[config.mk]
export PLATFORM = ihp-sg13g2
export DESIGN_NAME = mem_arbiter_flat
export DESIGN_NICKNAME = d
export VERILOG_FILES = /design/src/rtl/cpu_types_pkg.sv /design/src/rtl/mem_arbiter_if.sv /design/src/rtl/rr_pick.sv /design/src/rtl/mem_arbiter.sv /design/src/flat_wrapper.sv
export SDC_FILE = /design/constraint.sdc
export NUM_CORES = 1
export LEC_CHECK = 0
export ABC_AREA = 1
export BUFFER_PORTS_ARGS = -buffer_cell sg13g2_buf_2
export CORE_UTILIZATION = 30
export DETAILED_ROUTE_END_ITERATION = 8
export PLACE_DENSITY_LB_ADDON = 0.2
export SETUP_SLACK_MARGIN = 0.3
export SLEW_MARGIN = 20
export SYNTH_ARGS = -nofsm -noshare
export SYNTH_HDL_FRONTEND = slang
export SYNTH_SLANG_ARGS = --single-unit
[constraint.sdc]
create_clock -name CLK -period 1.1 [get_ports CLK]
set_clock_uncertainty 0.05 [all_clocks]
set_input_delay 0.22 -clock CLK [delete_from_list [all_inputs] [get_ports CLK]]
set_output_delay 0.22 -clock CLK [all_outputs]
set_load 0.02 [all_outputs]
[src/rtl/cpu_types_pkg.sv]
// Shared types for the memory-side controller: RAM status, word and core-index types,
// and the arbiter state encoding.
package cpu_types_pkg;

  localparam int NCPU      = 2;
  localparam int WORD_BITS = 32;

  typedef logic [WORD_BITS-1:0]    word_t;
  typedef logic [$clog2(NCPU)-1:0] cpu_idx_t;

  typedef enum logic [1:0] {
    FREE   = 2'd0,
    BUSY   = 2'd1,
    ACCESS = 2'd2,
    ERROR  = 2'd3
  } ramstate_t;

  typedef enum logic [1:0] {
    IDLE   = 2'd0,
    DGRANT = 2'd1,
    IGRANT = 2'd2
  } arb_state_t;

endpackage

[src/rtl/mem_arbiter_if.sv]
// Cache-side request/response bundle plus the single-ported RAM bus.
// The slave modport is the arbiter's view; master is the caches/RAM side.
interface mem_arbiter_if
  import cpu_types_pkg::*;
#(
  parameter int CPUS   = NCPU,
  parameter int WORD_W = WORD_BITS
);

  logic [CPUS-1:0]        iREN;
  logic [CPUS*WORD_W-1:0] iaddr;
  logic [CPUS-1:0]        dREN;
  logic [CPUS-1:0]        dWEN;
  logic [CPUS*WORD_W-1:0] daddr;
  logic [CPUS*WORD_W-1:0] dstore;
  logic [CPUS-1:0]        iwait;
  logic [CPUS-1:0]        dwait;
  logic [CPUS*WORD_W-1:0] iload;
  logic [CPUS*WORD_W-1:0] dload;
  logic                   ramREN;
  logic                   ramWEN;
  logic [WORD_W-1:0]      ramaddr;
  logic [WORD_W-1:0]      ramstore;
  logic [WORD_W-1:0]      ramload;
  ramstate_t              ramstate;

  modport slave (
    input  iREN, iaddr, dREN, dWEN, daddr, dstore, ramload, ramstate,
    output iwait, dwait, iload, dload, ramREN, ramWEN, ramaddr, ramstore
  );

  modport master (
    output iREN, iaddr, dREN, dWEN, daddr, dstore, ramload, ramstate,
    input  iwait, dwait, iload, dload, ramREN, ramWEN, ramaddr, ramstore
  );

endinterface

[src/rtl/rr_pick.sv]
// Round-robin selector: returns the first requester strictly after 'last',
// wrapping around, so the previous winner has lowest priority.
module rr_pick #(
  parameter  int N = 2,
  localparam int W = (N > 1) ? $clog2(N) : 1
) (
  input  logic [N-1:0] req,
  input  logic [W-1:0] last,
  output logic         valid,
  output logic [W-1:0] idx
);

  always_comb begin
    // NOTE: every output of a combinational block gets a default first, so no
    // path through the block leaves it unassigned and infers a latch.
    valid = 1'b0;
    idx   = '0;
    // Walk from farthest to nearest so the nearest requester is written last and wins.
    for (int k = N; k >= 1; k--) begin
      if (req[(int'(last) + k) % N]) begin
        valid = 1'b1;
        idx   = W'((int'(last) + k) % N);
      end
    end
  end

endmodule

[src/rtl/mem_arbiter.sv]
// Arbitrates icache/dcache traffic from all cores onto one RAM port; data beats
// instruction, round-robin within each class, grant held for the whole block transfer.
module mem_arbiter
  import cpu_types_pkg::*;
#(
  parameter int CPUS   = NCPU,
  parameter int WORD_W = WORD_BITS
) (
  input  logic          CLK,
  input  logic          nRST,
  mem_arbiter_if.slave  bus
);

  localparam int               IDX_W     = (CPUS > 1) ? $clog2(CPUS) : 1;
  localparam logic [IDX_W-1:0] LAST_INIT = IDX_W'(CPUS - 1);

  arb_state_t       state;
  logic [IDX_W-1:0] gsel;
  logic [IDX_W-1:0] d_last;
  logic [IDX_W-1:0] i_last;
  logic [IDX_W-1:0] d_pick;
  logic [IDX_W-1:0] i_pick;
  logic             d_valid;
  logic             i_valid;
  logic [CPUS-1:0]  d_req;
  logic             access;

  assign d_req  = bus.dREN | bus.dWEN;
  assign access = (bus.ramstate == ACCESS);

  rr_pick #(.N(CPUS)) u_dpick (
    .req   (d_req),
    .last  (d_last),
    .valid (d_valid),
    .idx   (d_pick)
  );

  rr_pick #(.N(CPUS)) u_ipick (
    .req   (bus.iREN),
    .last  (i_last),
    .valid (i_valid),
    .idx   (i_pick)
  );

  // NOTE: sequential state uses non-blocking assignments so every register samples
  // the pre-edge values of the others, independent of statement order.
  always_ff @(posedge CLK or negedge nRST) begin
    if (!nRST) begin
      state  <= IDLE;
      gsel   <= '0;
      d_last <= LAST_INIT;
      i_last <= LAST_INIT;
    end else begin
      case (state)
        IDLE: begin
          if (d_valid) begin
            state <= DGRANT;
            gsel  <= d_pick;
          end else if (i_valid) begin
            state <= IGRANT;
            gsel  <= i_pick;
          end
        end
        // Grant is held until the owner drops its enable; the pointer only moves on release.
        DGRANT: begin
          if (!d_req[gsel]) begin
            state  <= IDLE;
            d_last <= gsel;
          end
        end
        IGRANT: begin
          if (!bus.iREN[gsel]) begin
            state  <= IDLE;
            i_last <= gsel;
          end
        end
        default: state <= IDLE;
      endcase
    end
  end

  // Wait outputs depend on ramstate only, never on ramload; BUSY/FREE/ERROR all keep wait high.
  always_comb begin
    bus.iwait    = '1;
    bus.dwait    = '1;
    bus.iload    = '0;
    bus.dload    = '0;
    bus.ramREN   = 1'b0;
    bus.ramWEN   = 1'b0;
    bus.ramaddr  = '0;
    bus.ramstore = '0;
    case (state)
      DGRANT: begin
        bus.ramaddr                            = bus.daddr[int'(gsel)*WORD_W +: WORD_W];
        bus.ramstore                           = bus.dstore[int'(gsel)*WORD_W +: WORD_W];
        bus.ramWEN                             = bus.dWEN[gsel];
        bus.ramREN                             = bus.dREN[gsel] & ~bus.dWEN[gsel];
        bus.dwait[gsel]                        = ~access;
        bus.dload[int'(gsel)*WORD_W +: WORD_W] = bus.ramload;
      end
      IGRANT: begin
        bus.ramaddr                            = bus.iaddr[int'(gsel)*WORD_W +: WORD_W];
        bus.ramREN                             = bus.iREN[gsel];
        bus.iwait[gsel]                        = ~access;
        bus.iload[int'(gsel)*WORD_W +: WORD_W] = bus.ramload;
      end
      default: ;
    endcase
  end

endmodule

[src/flat_wrapper.sv]
// flat-port wrapper written by rule: the top's interface ports become plain ports
module mem_arbiter_flat import cpu_types_pkg::*;
#(
  parameter int CPUS   = NCPU,
  parameter int WORD_W = WORD_BITS
)
  (CLK, nRST, bus_iREN, bus_iaddr, bus_dREN, bus_dWEN, bus_daddr, bus_dstore, bus_ramload, bus_ramstate, bus_iwait, bus_dwait, bus_iload, bus_dload, bus_ramREN, bus_ramWEN, bus_ramaddr, bus_ramstore);
  mem_arbiter_if #(.CPUS(CPUS), .WORD_W(WORD_W)) bus_i ();
  input  logic CLK;
  input  logic nRST;
  input wire logic [$bits(bus_i.iREN)-1:0] bus_iREN;
  input wire logic [$bits(bus_i.iaddr)-1:0] bus_iaddr;
  input wire logic [$bits(bus_i.dREN)-1:0] bus_dREN;
  input wire logic [$bits(bus_i.dWEN)-1:0] bus_dWEN;
  input wire logic [$bits(bus_i.daddr)-1:0] bus_daddr;
  input wire logic [$bits(bus_i.dstore)-1:0] bus_dstore;
  input wire logic [$bits(bus_i.ramload)-1:0] bus_ramload;
  input wire logic [$bits(bus_i.ramstate)-1:0] bus_ramstate;
  output wire logic [$bits(bus_i.iwait)-1:0] bus_iwait;
  output wire logic [$bits(bus_i.dwait)-1:0] bus_dwait;
  output wire logic [$bits(bus_i.iload)-1:0] bus_iload;
  output wire logic [$bits(bus_i.dload)-1:0] bus_dload;
  output wire logic [$bits(bus_i.ramREN)-1:0] bus_ramREN;
  output wire logic [$bits(bus_i.ramWEN)-1:0] bus_ramWEN;
  output wire logic [$bits(bus_i.ramaddr)-1:0] bus_ramaddr;
  output wire logic [$bits(bus_i.ramstore)-1:0] bus_ramstore;
  assign bus_i.iREN = bus_iREN;
  assign bus_i.iaddr = bus_iaddr;
  assign bus_i.dREN = bus_dREN;
  assign bus_i.dWEN = bus_dWEN;
  assign bus_i.daddr = bus_daddr;
  assign bus_i.dstore = bus_dstore;
  assign bus_i.ramload = bus_ramload;
  assign bus_i.ramstate = bus_ramstate;
  assign bus_iwait = bus_i.iwait;
  assign bus_dwait = bus_i.dwait;
  assign bus_iload = bus_i.iload;
  assign bus_dload = bus_i.dload;
  assign bus_ramREN = bus_i.ramREN;
  assign bus_ramWEN = bus_i.ramWEN;
  assign bus_ramaddr = bus_i.ramaddr;
  assign bus_ramstore = bus_i.ramstore;
  mem_arbiter #(.CPUS(CPUS), .WORD_W(WORD_W)) u_core (.CLK(CLK), .nRST(nRST), .bus(bus_i));
endmodule
Word level (Yosys, flattened, before mapping)
Cells that the tools add are included.
{ "word_totals": {"regBits": 5, "inputBits": 234, "out_inout_bits": 198, "wordCells": 91} }
{ "op_classes": {"n_addsub": 5, "n_lt_le_gt_ge": 6, "eq_ne": 6, "shifts": 5, "n_mux": 45, "bitwise_logic": 13, "reduce_logical": 7} }
{ "op_table": {"columns": ["op", "n"], "rows": [
  ["$shiftx A64 B7 Y32", 3],
  ["$mux W64", 2],
  ["$and A64 B64 Y64", 1],
  ["$pmux W32 S2", 1],
  ["$shift A32 B33 Y64 const A", 1],
  ["$shiftx A32 B33 Y64", 1],
  ["$neg A6 Y33", 1],
  ["$mux W1", 32],
  ["$mux W32", 1],
  ["$lt A2 B3 Y1 const B", 4],
  ["$mux W2", 6],
  ["$pmux W2 S3", 1],
  ["$reduce_and A2 Y1", 3],
  ["$add A1 B1 Y1 const B", 4],
  ["$and A1 B1 Y1 const A", 4],
  ["$eq A2 B2 Y1 const B", 2],
  ["$ne A2 B2 Y1 const B", 2],
  ["$not A1 Y1", 4],
  ["$or A2 B2 Y2", 2],
  ["$ne A3 B1 Y1 const B", 1],
  ["$reduce_and A3 Y1", 1],
  ["$eq A2 B1 Y1 const B", 1],
  ["$logic_not A2 Y1", 1],
  ["$lt A1 B2 Y1 const B", 1],
  ["7 further kinds", 7]
]} }

Longest topological paths before layout
Gate-level depths: netlist of the first run.
{ "logic_depth": {"ltp_word": 10, "mapped_depth": 8, "ltp_nobuf": 7} }

By module
Synthesis of the first run repeated with hierarchy kept, for this count alone.
{ "unflattened": {"cells_unflattened": 576, "hier_area_um2": 5454.1} }
{ "by_module_without_submodules": {"columns": ["module", "n_inst", "cells_each", "area_per_inst_um2", "seq_area_each_um2"], "rows": [
  ["mem_arbiter", 1, 570, 5385.1, 244.9],
  ["rr_pick", 2, 3, 34.5, 0.0]
]} }

Worst setup path before layout of the first run
No wires, ideal clock.
{ "synth_path": {"kind": "register to output", "startpoint": "register u_core.gsel", "endpoint": "output port bus_iload[17]", "t_arrival_ns": 0.769, "required_time_ns": 0.830, "path_slack_ns": 0.061, "path_stages_with_launch": 6, "path_buffers": 4, "cell_sequence": "dfrbpq_1 -> buf_8 -> buf_8 -> buf_8 -> buf_4 -> nor3_1"} }
{ "synth_between": {"elab_chain_len": 4, "word_cells_on_any_way": 5, "cone_classes": "1 x add/sub; 2 x shift; 1 x mux; 1 x bitwise"} }
{ "synth_lines": {"columns": ["item", "line_no", "source"], "rows": [
  ["start, declared", "mem_arbiter.sv:18", "logic [IDX_W-1:0] gsel;"],
  ["start signal, assigned", "mem_arbiter.sv:58", "gsel <= d_pick;"],
  ["start signal, assigned", "mem_arbiter.sv:61", "gsel <= i_pick;"],
  ["$neg A6 Y33 (*)", "mem_arbiter.sv:105", "bus.iload[int'(gsel)*WORD_W +: WORD_W] = bus.ramload;"],
  ["$shiftx A32 B33 Y64 / $shift A32 B33 Y64 (equally long branches)", "mem_arbiter.sv:105", null],
  ["$and A64 B64 Y64 (no line) (*)", null, null],
  ["$mux W64 (*)", "mem_arbiter.sv:92", "case (state)"],
  ["end, declared", "flat_wrapper.sv:21", "output wire logic [$bits(bus_i.iload)-1:0] bus_iload;"]
]} }
Mark *: on every way between the ends. The rest lies on a longest branch, timed or not.

Worst setup path in the final report of the first run
{ "layout_path": {"startpoint": "register u_core.gsel", "endpoint": "output port bus_ramaddr[18]"} }
{ "layout_between": {"elab_chain_len": 2, "word_cells_on_any_way": 3, "cone_classes": "2 x shift; 1 x mux"} }
{ "layout_lines": {"columns": ["item", "line_no", "source"], "rows": [
  ["$shiftx A64 B7 Y32 (on tied branches)", "mem_arbiter.sv:102, mem_arbiter.sv:94", null],
  ["$pmux W32 S2 (*)", "mem_arbiter.sv:92", null],
  ["end, declared", "flat_wrapper.sv:25", "output wire logic [$bits(bus_i.ramaddr)-1:0] bus_ramaddr;"]
]} }
Marks and branches as above.

==> results.py, run 1 <==
metrics = {
    "outcome": {
        "status": "finished, violations left",
        "failed_checks": "setup timing",
    },
    "die": {
        "coreArea_um2": 17900,
        "start_util_pct": 30.9,
        "taps": 0,
        "die-area_um2": 29200,
        "ios": 432,
        "fp-row-count": 35,
        "die_w_um": 171,
        "fp.dieH_um": 171,
    },
    "synthesis": {
        "synth_cell_types": 20,
        "netlist.area_leader.share_pct": 21.0,
        "syn_inst": 570,
        "synth-xor-area-share_pct": 0,
        "yosysTopAreaCell": "nor3_1",
        "ys_seq_area_share_pct": 4.43,
        "synthTopCellsByArea": "nor3_1 21%, o21ai_1 17%, nand2b_1 11%",
        "synth_seq_cells": 5,
        "syn_avg_cell_area_um2": 9.70,
        "synthMuxAreaShare_pct": 0,
        "synth_comb_area_leader": "simple AND/OR/NAND/NOR gates",
        "syn_area_um2": 5530,
        "synth-simple-area-share_pct": 46.2,
        "ys_warn_count": 1,
        "syn_nets": 804,
        "synth_compound_gate_area_share_pct": 22.3,
    },
    "worst_setup_path": {
        "path_common_cell": "buf_16",
        "ff2ff_path_depth": 9,
        "critPathSlowestCell": "dfrbpq_2",
        "critical_path_buf_inv_count": 5,
        "worstPathRequired_ns": 0.83,
        "regToRegEndpoint": "u_core.state[0]",
        "startpoint_type": "flip-flop",
        "cp.depth": 8,
        "r2r_slack_ns": 0.08,
        "crit_chain": "buf_16, buf_16, buf_16, buf_16, nand2b_1, nand3_1, o21ai_1, buf_2",
        "critPathMaxStageDelay_ns": 0.21,
        "cp-end-kind": "output pin",
        "arrival_ns": 1.03,
        "reg2reg_from": "u_core.state[1]",
        "crit_fanout": 8,
        "startpoint": "u_core.gsel",
        "crit_type": "reg -> out",
        "critical-path-top-delay-family": "buffers and inverters",
    },
    "clock_network": {
        "clk_path_buf_depth": 2,
        "cts_tree": "done",
        "clock-sinks": 5,
        "clkLatencyLatePin_ns": 0.16,
        "cts_root_buf": "buf_4",
        "path_clk_slew_ns": 0.03,
        "cts_buffers": 3,
        "cts_max_level": 1,
    },
    "run": {
        "max-cap-violations": 0,
    },
    "sta": {
        "tightestPinTransition_ns": 0.217,
        "maxSlewViolCount": 0,
        "layout_worst_path_cycle_share_pct": 118,
        "hold_viol": 0,
        "fmax_mhz": 768,
        "finalCriticalPeriod_ns": 1.30,
        "finalSetupViolCount": 198,
        "timing.slew.headroom_pct": 91.3,
        "finalSetupTns_ns": -28.04,
        "grt_setup_unrepaired": "yes",
        "timing.final.ws_setup_ns": -0.202,
        "fanout_violations": 0,
    },
    "placed_design": {
        "dp_slack_ns": -0.180,
        "gp_congestion": 0.634,
        "dp_hpwl_um": 25600,
        "post_dp_cell_area_um2": 11200,
        "portBuffers": 431,
    },
    "cells_and_area": {
        "drive_above_1_share_pct": 67.7,
        "area_delta_synth_final_pct": 151,
        "diodes": 0,
        "fillers": 817,
        "fin_area_um2": 13900,
        "num-nets-final": 1343,
    },
    "detailed_routing": {
        "avgRoutedWirePerCell_um": 29.0,
        "wirelength_um": 32100,
        "via_per_inst": 5.27,
        "drt_iter0_drc": 295,
        "drtAntennaViolNets": 0,
        "drtPass1Iterations": 4,
        "num_vias": 5842,
        "drc": 0,
    },
    "power_and_ir_drop": {
        "clockPowerShare_pct": 1.3,
        "internal-power_mw": 6.73,
        "seqPwrFrac_pct": 3.1,
        "pwr_density_cell_nw_per_um2": 884,
        "switching_share_pct": 45.1,
        "p_leak_nw": 427,
        "combPwrFrac_pct": 95.6,
        "p_sw_mw": 5.54,
        "ir_drop_mv": 10.6,
        "finalPower_mw": 12.3,
    },
    "grt": {
        "track_usage_pct": 13.3,
        "overflow": 0,
        "grt_pass1_wl_um": 43300,
        "grt_max_degree": 9,
        "grt_pass1_vias": 5622,
        "antenna_found_initial": 0,
    },
    "hold_path": {
        "hold_class": "in -> async",
    },
}
-- metal layers --
metal   global-route usage (%)  wire length (um)
Metal5                       0                 0
Metal4                   0.422              1230
Metal3                    19.7             13100
Metal2                    34.7             17800
-- layout by cell type, fill, tap and decap left out, drive strengths merged --
master / synthesis / routed
nand2b: 66 / 66
nand2: 22 / 22
dfrbpq: 5 / 5
nor3: 128 / 128
inv: 76 / 77
nand4: 4 / 4
buf: 61 / 598
nor2: 39 / 39
o21ai: 101 / 101
a21oi: 35 / 35
nand3: 33 / 33
-- power groups by stage --
stage	Sequential, mW	Combinational, mW	Clock [mW]
global placement	0.369	8.25	0
CTS	0.379	10.7	0.163
detailed placement	0.372	8.31	0
finish	0.381	11.7	0.160
global route	0.387	12.3	0.170
floorplan	0.359	5.62	0
-- cell type report --
cell class | instances | area, um2 | share of cell area (%)
clock inverters | 1 | 5.44 | 0.0392
multi-input cells | 428 | 4930 | 35.5
inverters | 76 | 488 | 3.52
repair buffers | 595 | 8160 | 58.8
clock buffers | 3 | 43.5 | 0.314
flip-flops and latches | 5 | 250 | 1.80
-- registers in the layout, indices dropped and copies added (netlist names) --
register / flops
u_core.d_last: 1
u_core.gsel: 1
u_core.i_last: 1
u_core.state: 2
-- logic make-up after synthesis --
logic type,count (synthesis)
AND/OR/NAND/NOR,292
AO/OA/AOI/OAI,136
buffers and inverters,137
flip-flops,5
-- how the worst max path moves through the flow --
stage | slack (ns) | to
finish | -0.20 | bus_ramaddr[18]
global placement | -0.02 | bus_ramaddr[1]
floorplan | 0.1 | bus_dwait[0]
CTS | -0.18 | bus_ramaddr[26]
global route | -0.27 | bus_dload[60]
detailed placement | -0.18 | bus_ramaddr[18]
-- synth_stat cells --
| master | number |
|---|---|
| buf_8 | 17 |
| buf_1 | 1 |
| inv_4 | 2 |
| nand2_1 | 21 |
| buf_4 | 21 |
| dfrbpq_1 | 5 |
| nor2_2 | 1 |
| inv_8 | 1 |
| nand3_1 | 33 |
| a21oi_1 | 35 |
| nor2_1 | 38 |
| buf_16 | 4 |
| nand2_2 | 1 |
| nand2b_1 | 66 |
| inv_2 | 1 |
| nand4_1 | 4 |
| inv_1 | 72 |
| o21ai_1 | 101 |
| nor3_1 | 128 |
| buf_2 | 18 |
-- timing repair --
| item | 4_1_cts | 5_1_grt |
|---|---|---|
| setup buffers | 21 | 19 |
| pin swaps | 47 | 18 |
| hold buffers | 0 | 0 |
| resized for setup | 162 | 44 |
| endpoints found under the hold margin | 0 | 0 |
| endpoints found under the setup margin | 202 | 203 |
-- per-stage QoR --
stage	hold slack (ns)	util, %	cells
finish	0.235	77.5	1108
global route	0.238	77.5	1108
CTS	0.231	73.9	1089
detailed placement	0.229	62.5	1064
global placement	0.228	62.4	1061
floorplan	0.216	-	570
Note: power is estimated with default switching activity, not from simulation.
==> run 2: changes to the inputs <==
CORE_UTILIZATION = 37   (was 30)
==> run 2 against run 1 <==
  * Synthesized cell count did not move
  * Area after synthesis is the same
  * The run now fails in global routing (5_1_grt)
==> results.py, run 2 <==
metrics = {
    "die": {
        "fp.dieH_um": 157,
        "die_w_um": 157,
        "ios": 432,
        "start_util_pct": 38.7,
        "fp-row-count": 31,
    },
    "synthesis": {
        "syn_avg_cell_area_um2": 9.70,
        "syn_nets": 804,
        "yosysTopAreaCell": "nor3_1",
        "synth_flop_cell": "dfrbpq_1",
        "ys_warn_count": 1,
        "synth_seq_cells": 5,
        "synth_common_cells": "128 x nor3_1, 101 x o21ai_1, 72 x inv_1",
        "ys_seq_area_share_pct": 4.43,
        "syn_area_um2": 5530,
        "post-synth-top-count-cell": "nor3_1",
        "syn_inst": 570,
        "netlist.area_leader.share_pct": 21.0,
        "synthTopCellsByArea": "nor3_1 21%, o21ai_1 17%, nand2b_1 11%",
        "synth_cell_types": 20,
    },
    "sta": {
        "worstEndpointType": "output port",
        "postGrtWorstEndpoint": "bus_ramaddr[30]",
    },
    "clock_network": {
        "clk_path_buf_depth": 2,
        "cts_root_buf": "buf_4",
        "clock-sinks": 5,
        "hold_buffers": 0,
        "cts_max_level": 1,
        "cts_buffers": 3,
    },
    "placed_design": {
        "post_dp_cell_area_um2": 11200,
        "portBuffers": 431,
        "dp_hpwl_um": 26700,
        "placed_cells": 1068,
        "gp_congestion": 0.658,
    },
    "outcome": {
        "error": "[ERROR DPL-0038] Utilization greater than 100%, impossible to legalize",
        "stop_stage": "global routing (5_1_grt)",
        "status": "aborted with a tool error",
    },
    "grt": {
        "grt_max_degree": 9,
    },
}
[run 2: cell counts after synthesis]
Identical to the previous run, type by type.
[run 2: kinds of logic after synthesis]
logic type	after synthesis	share of synthesized area (%)
buf+inv	137	27.1
flops	5	4.43
simple gates	292	46.2
compound gates	136	22.3
[run 2: per-stage QoR]
step | utilization, % | setup slack, ns
2_1_floorplan | - | 0.0988
3_3_place_gp | 78.2 | -0.0139
3_5_place_dp | 78.2 | -0.0618
4_1_cts | 96.8 | -0.193
[run 2: what timing repair did]
item,4_1_cts
endpoints found under the setup margin,202
setup buffers,32
pin swaps,78
hold endpoints to repair,0
gates resized for setup,196
==> run 3: changes to the inputs <==
PLACE_DENSITY_LB_ADDON = 0.15   (was 0.2)
SETUP_SLACK_MARGIN = default   (was 0.3)
==> run 3 against run 2 <==
  * The flow now finishes, with violations (setup timing)
==> results.py, run 3 (synthesized netlist as in run 1, its figures left out) <==
metrics = {
    "outcome": {
        "status": "finished, violations left",
        "failed_checks": "setup timing",
    },
    "die": {
        "fp-row-count": 31,
        "coreArea_um2": 14300,
        "taps": 0,
        "fp.dieH_um": 157,
        "die-area_um2": 24700,
        "die_w_um": 157,
        "ios": 432,
        "start_util_pct": 38.7,
    },
    "placed_design": {
        "gp_congestion": 0.660,
        "post_dp_cell_area_um2": 9800,
        "placed_cells": 1057,
        "dp_slack_ns": -0.0504,
        "portBuffers": 431,
        "dp_hpwl_um": 24500,
    },
    "worst_setup_path": {
        "critPathMaxStageDelay_ns": 0.20,
        "startpoint_type": "flip-flop",
        "startpoint": "u_core.state[1]",
        "crit_fanout": 7,
        "reg2reg_from": "u_core.gsel",
        "arrival_ns": 1.22,
        "cp-end-kind": "output pin",
        "worstPathRequired_ns": 0.83,
        "critPathSlowestCell": "dfrbpq_2",
        "crit_type": "reg -> out",
        "crit_chain": "inv_2, nand2_2, inv_4, buf_2, o21ai_1, o21ai_1, buf_2",
    },
    "clock_network": {
        "hold_buffers": 0,
        "cts_buffers": 3,
        "clock-sinks": 5,
        "cts_root_buf": "buf_4",
        "cts_max_level": 1,
        "clk_path_buf_depth": 2,
        "cts_tree": "done",
        "path_clk_slew_ns": 0.04,
        "clkLatencyLatePin_ns": 0.17,
    },
    "detailed_routing": {
        "avgRoutedWirePerCell_um": 36.5,
        "wirelength_um": 40200,
        "num_vias": 7035,
        "wl_metal4_um": 5570,
        "drt_iter0_drc": 761,
        "metal2_length_um": 17900,
        "via_per_inst": 6.39,
        "drtPass1Iterations": 5,
        "metal3_length_um": 16600,
        "drc": 0,
        "drtAntennaViolNets": 0,
    },
    "grt": {
        "grt_pass1_vias": 5874,
        "grt.busiest_layer": "Metal2",
        "antenna_found_initial": 0,
        "overflow": 0,
        "grt_pass1_wl_um": 45700,
        "use_metal4_pct": 1.40,
        "use_metal3_pct": 25.1,
        "grt_max_degree": 9,
        "track_usage_pct": 16.5,
        "use_metal2_pct": 41.5,
    },
    "cells_and_area": {
        "instances_no_fill": 1101,
        "fin_area_um2": 13100,
        "mostFrequentLayoutCell": "buf_2",
        "area_delta_synth_final_pct": 137,
        "largest_reg_flops": 2,
        "post-route-util_pct": 91.9,
        "drive_above_1_share_pct": 63.0,
        "num-nets-final": 1336,
        "diodes": 0,
        "final_cell_mix": "452 x buf_2, 113 x nor3_2, 101 x o21ai_1",
        "top_register": "u_core.state",
    },
    "sta": {
        "grt_setup_unrepaired": "yes",
        "hold_viol": 0,
        "finalSetupViolCount": 200,
        "timing.slew.headroom_pct": 89.7,
        "maxSlewViolCount": 0,
        "tightestPinTransition_ns": 0.259,
        "timing.final.ws_setup_ns": -0.388,
        "fanout_violations": 0,
        "layout_worst_path_cycle_share_pct": 135,
        "hold_ws_ns": 0.231,
        "finalCriticalPeriod_ns": 1.49,
        "fmax_mhz": 672,
        "finalSetupTns_ns": -38.89,
    },
    "power_and_ir_drop": {
        "ir_drop_mv": 11.4,
        "pwr_density_cell_nw_per_um2": 918,
        "finalPower_mw": 12.0,
        "p_leak_nw": 275,
    },
    "hold_path": {
        "min_from": "bus_dREN[0]",
        "hold_class": "in -> reg",
    },
    "run": {
        "max-cap-violations": 0,
    },
}
-- run 3: worst paths after layout --
check                             endpoint  slack [ns]  cells after the start
setup / recovery           bus_ramaddr[28]       -0.39                      7
hold / removal               u_core.d_last        0.23                      4
setup reg to reg             u_core.d_last       -0.15                     13
hold reg to reg              u_core.d_last        0.28                      2
max in group asynchronous    u_core.i_last        0.73                      1
min in group asynchronous    u_core.d_last        0.24                      1
-- run 3: worst max-delay path: cells and delay by family, from the launching register on --
family                 cells  cell delay, ns
buffers and inverters      4            0.46
flip-flops                 1            0.20
AND/OR/NAND/NOR            1            0.10
AO/OA/AOI/OAI              2            0.30
-- run 3: per-layer routing --
metal | up-vias | share of wire, %
Metal4 | 32 | 14
Metal1 | 2975 | -
Metal3 | 760 | 41
Metal5 | - | 0.38
Metal2 | 3268 | 45
-- run 3: report_power, final --
part	internal [mW]	switching, mW	total, mW
combinational	5.79	5.70	11.5
sequential	0.344	0.0467	0.391
clock	0.103	0.0736	0.176
-- run 3: repair_timing --
item | 4_1_cts | 5_1_grt
pin swaps | 24 | 38
resized for setup | 229 | 106
setup endpoints to repair | 198 | 200
setup buffers | 17 | 25
-- run 3: area by class of cell --
cell class                      count  area, um2
Timing Repair Buffer              588       7700
Multi-Input combinational cell    428       4650
Fill cell                         362       1160
Inverter                           76        481
Sequential cell                     5        250
Clock buffer                        3       43.5
Clock inverter                      1       5.44
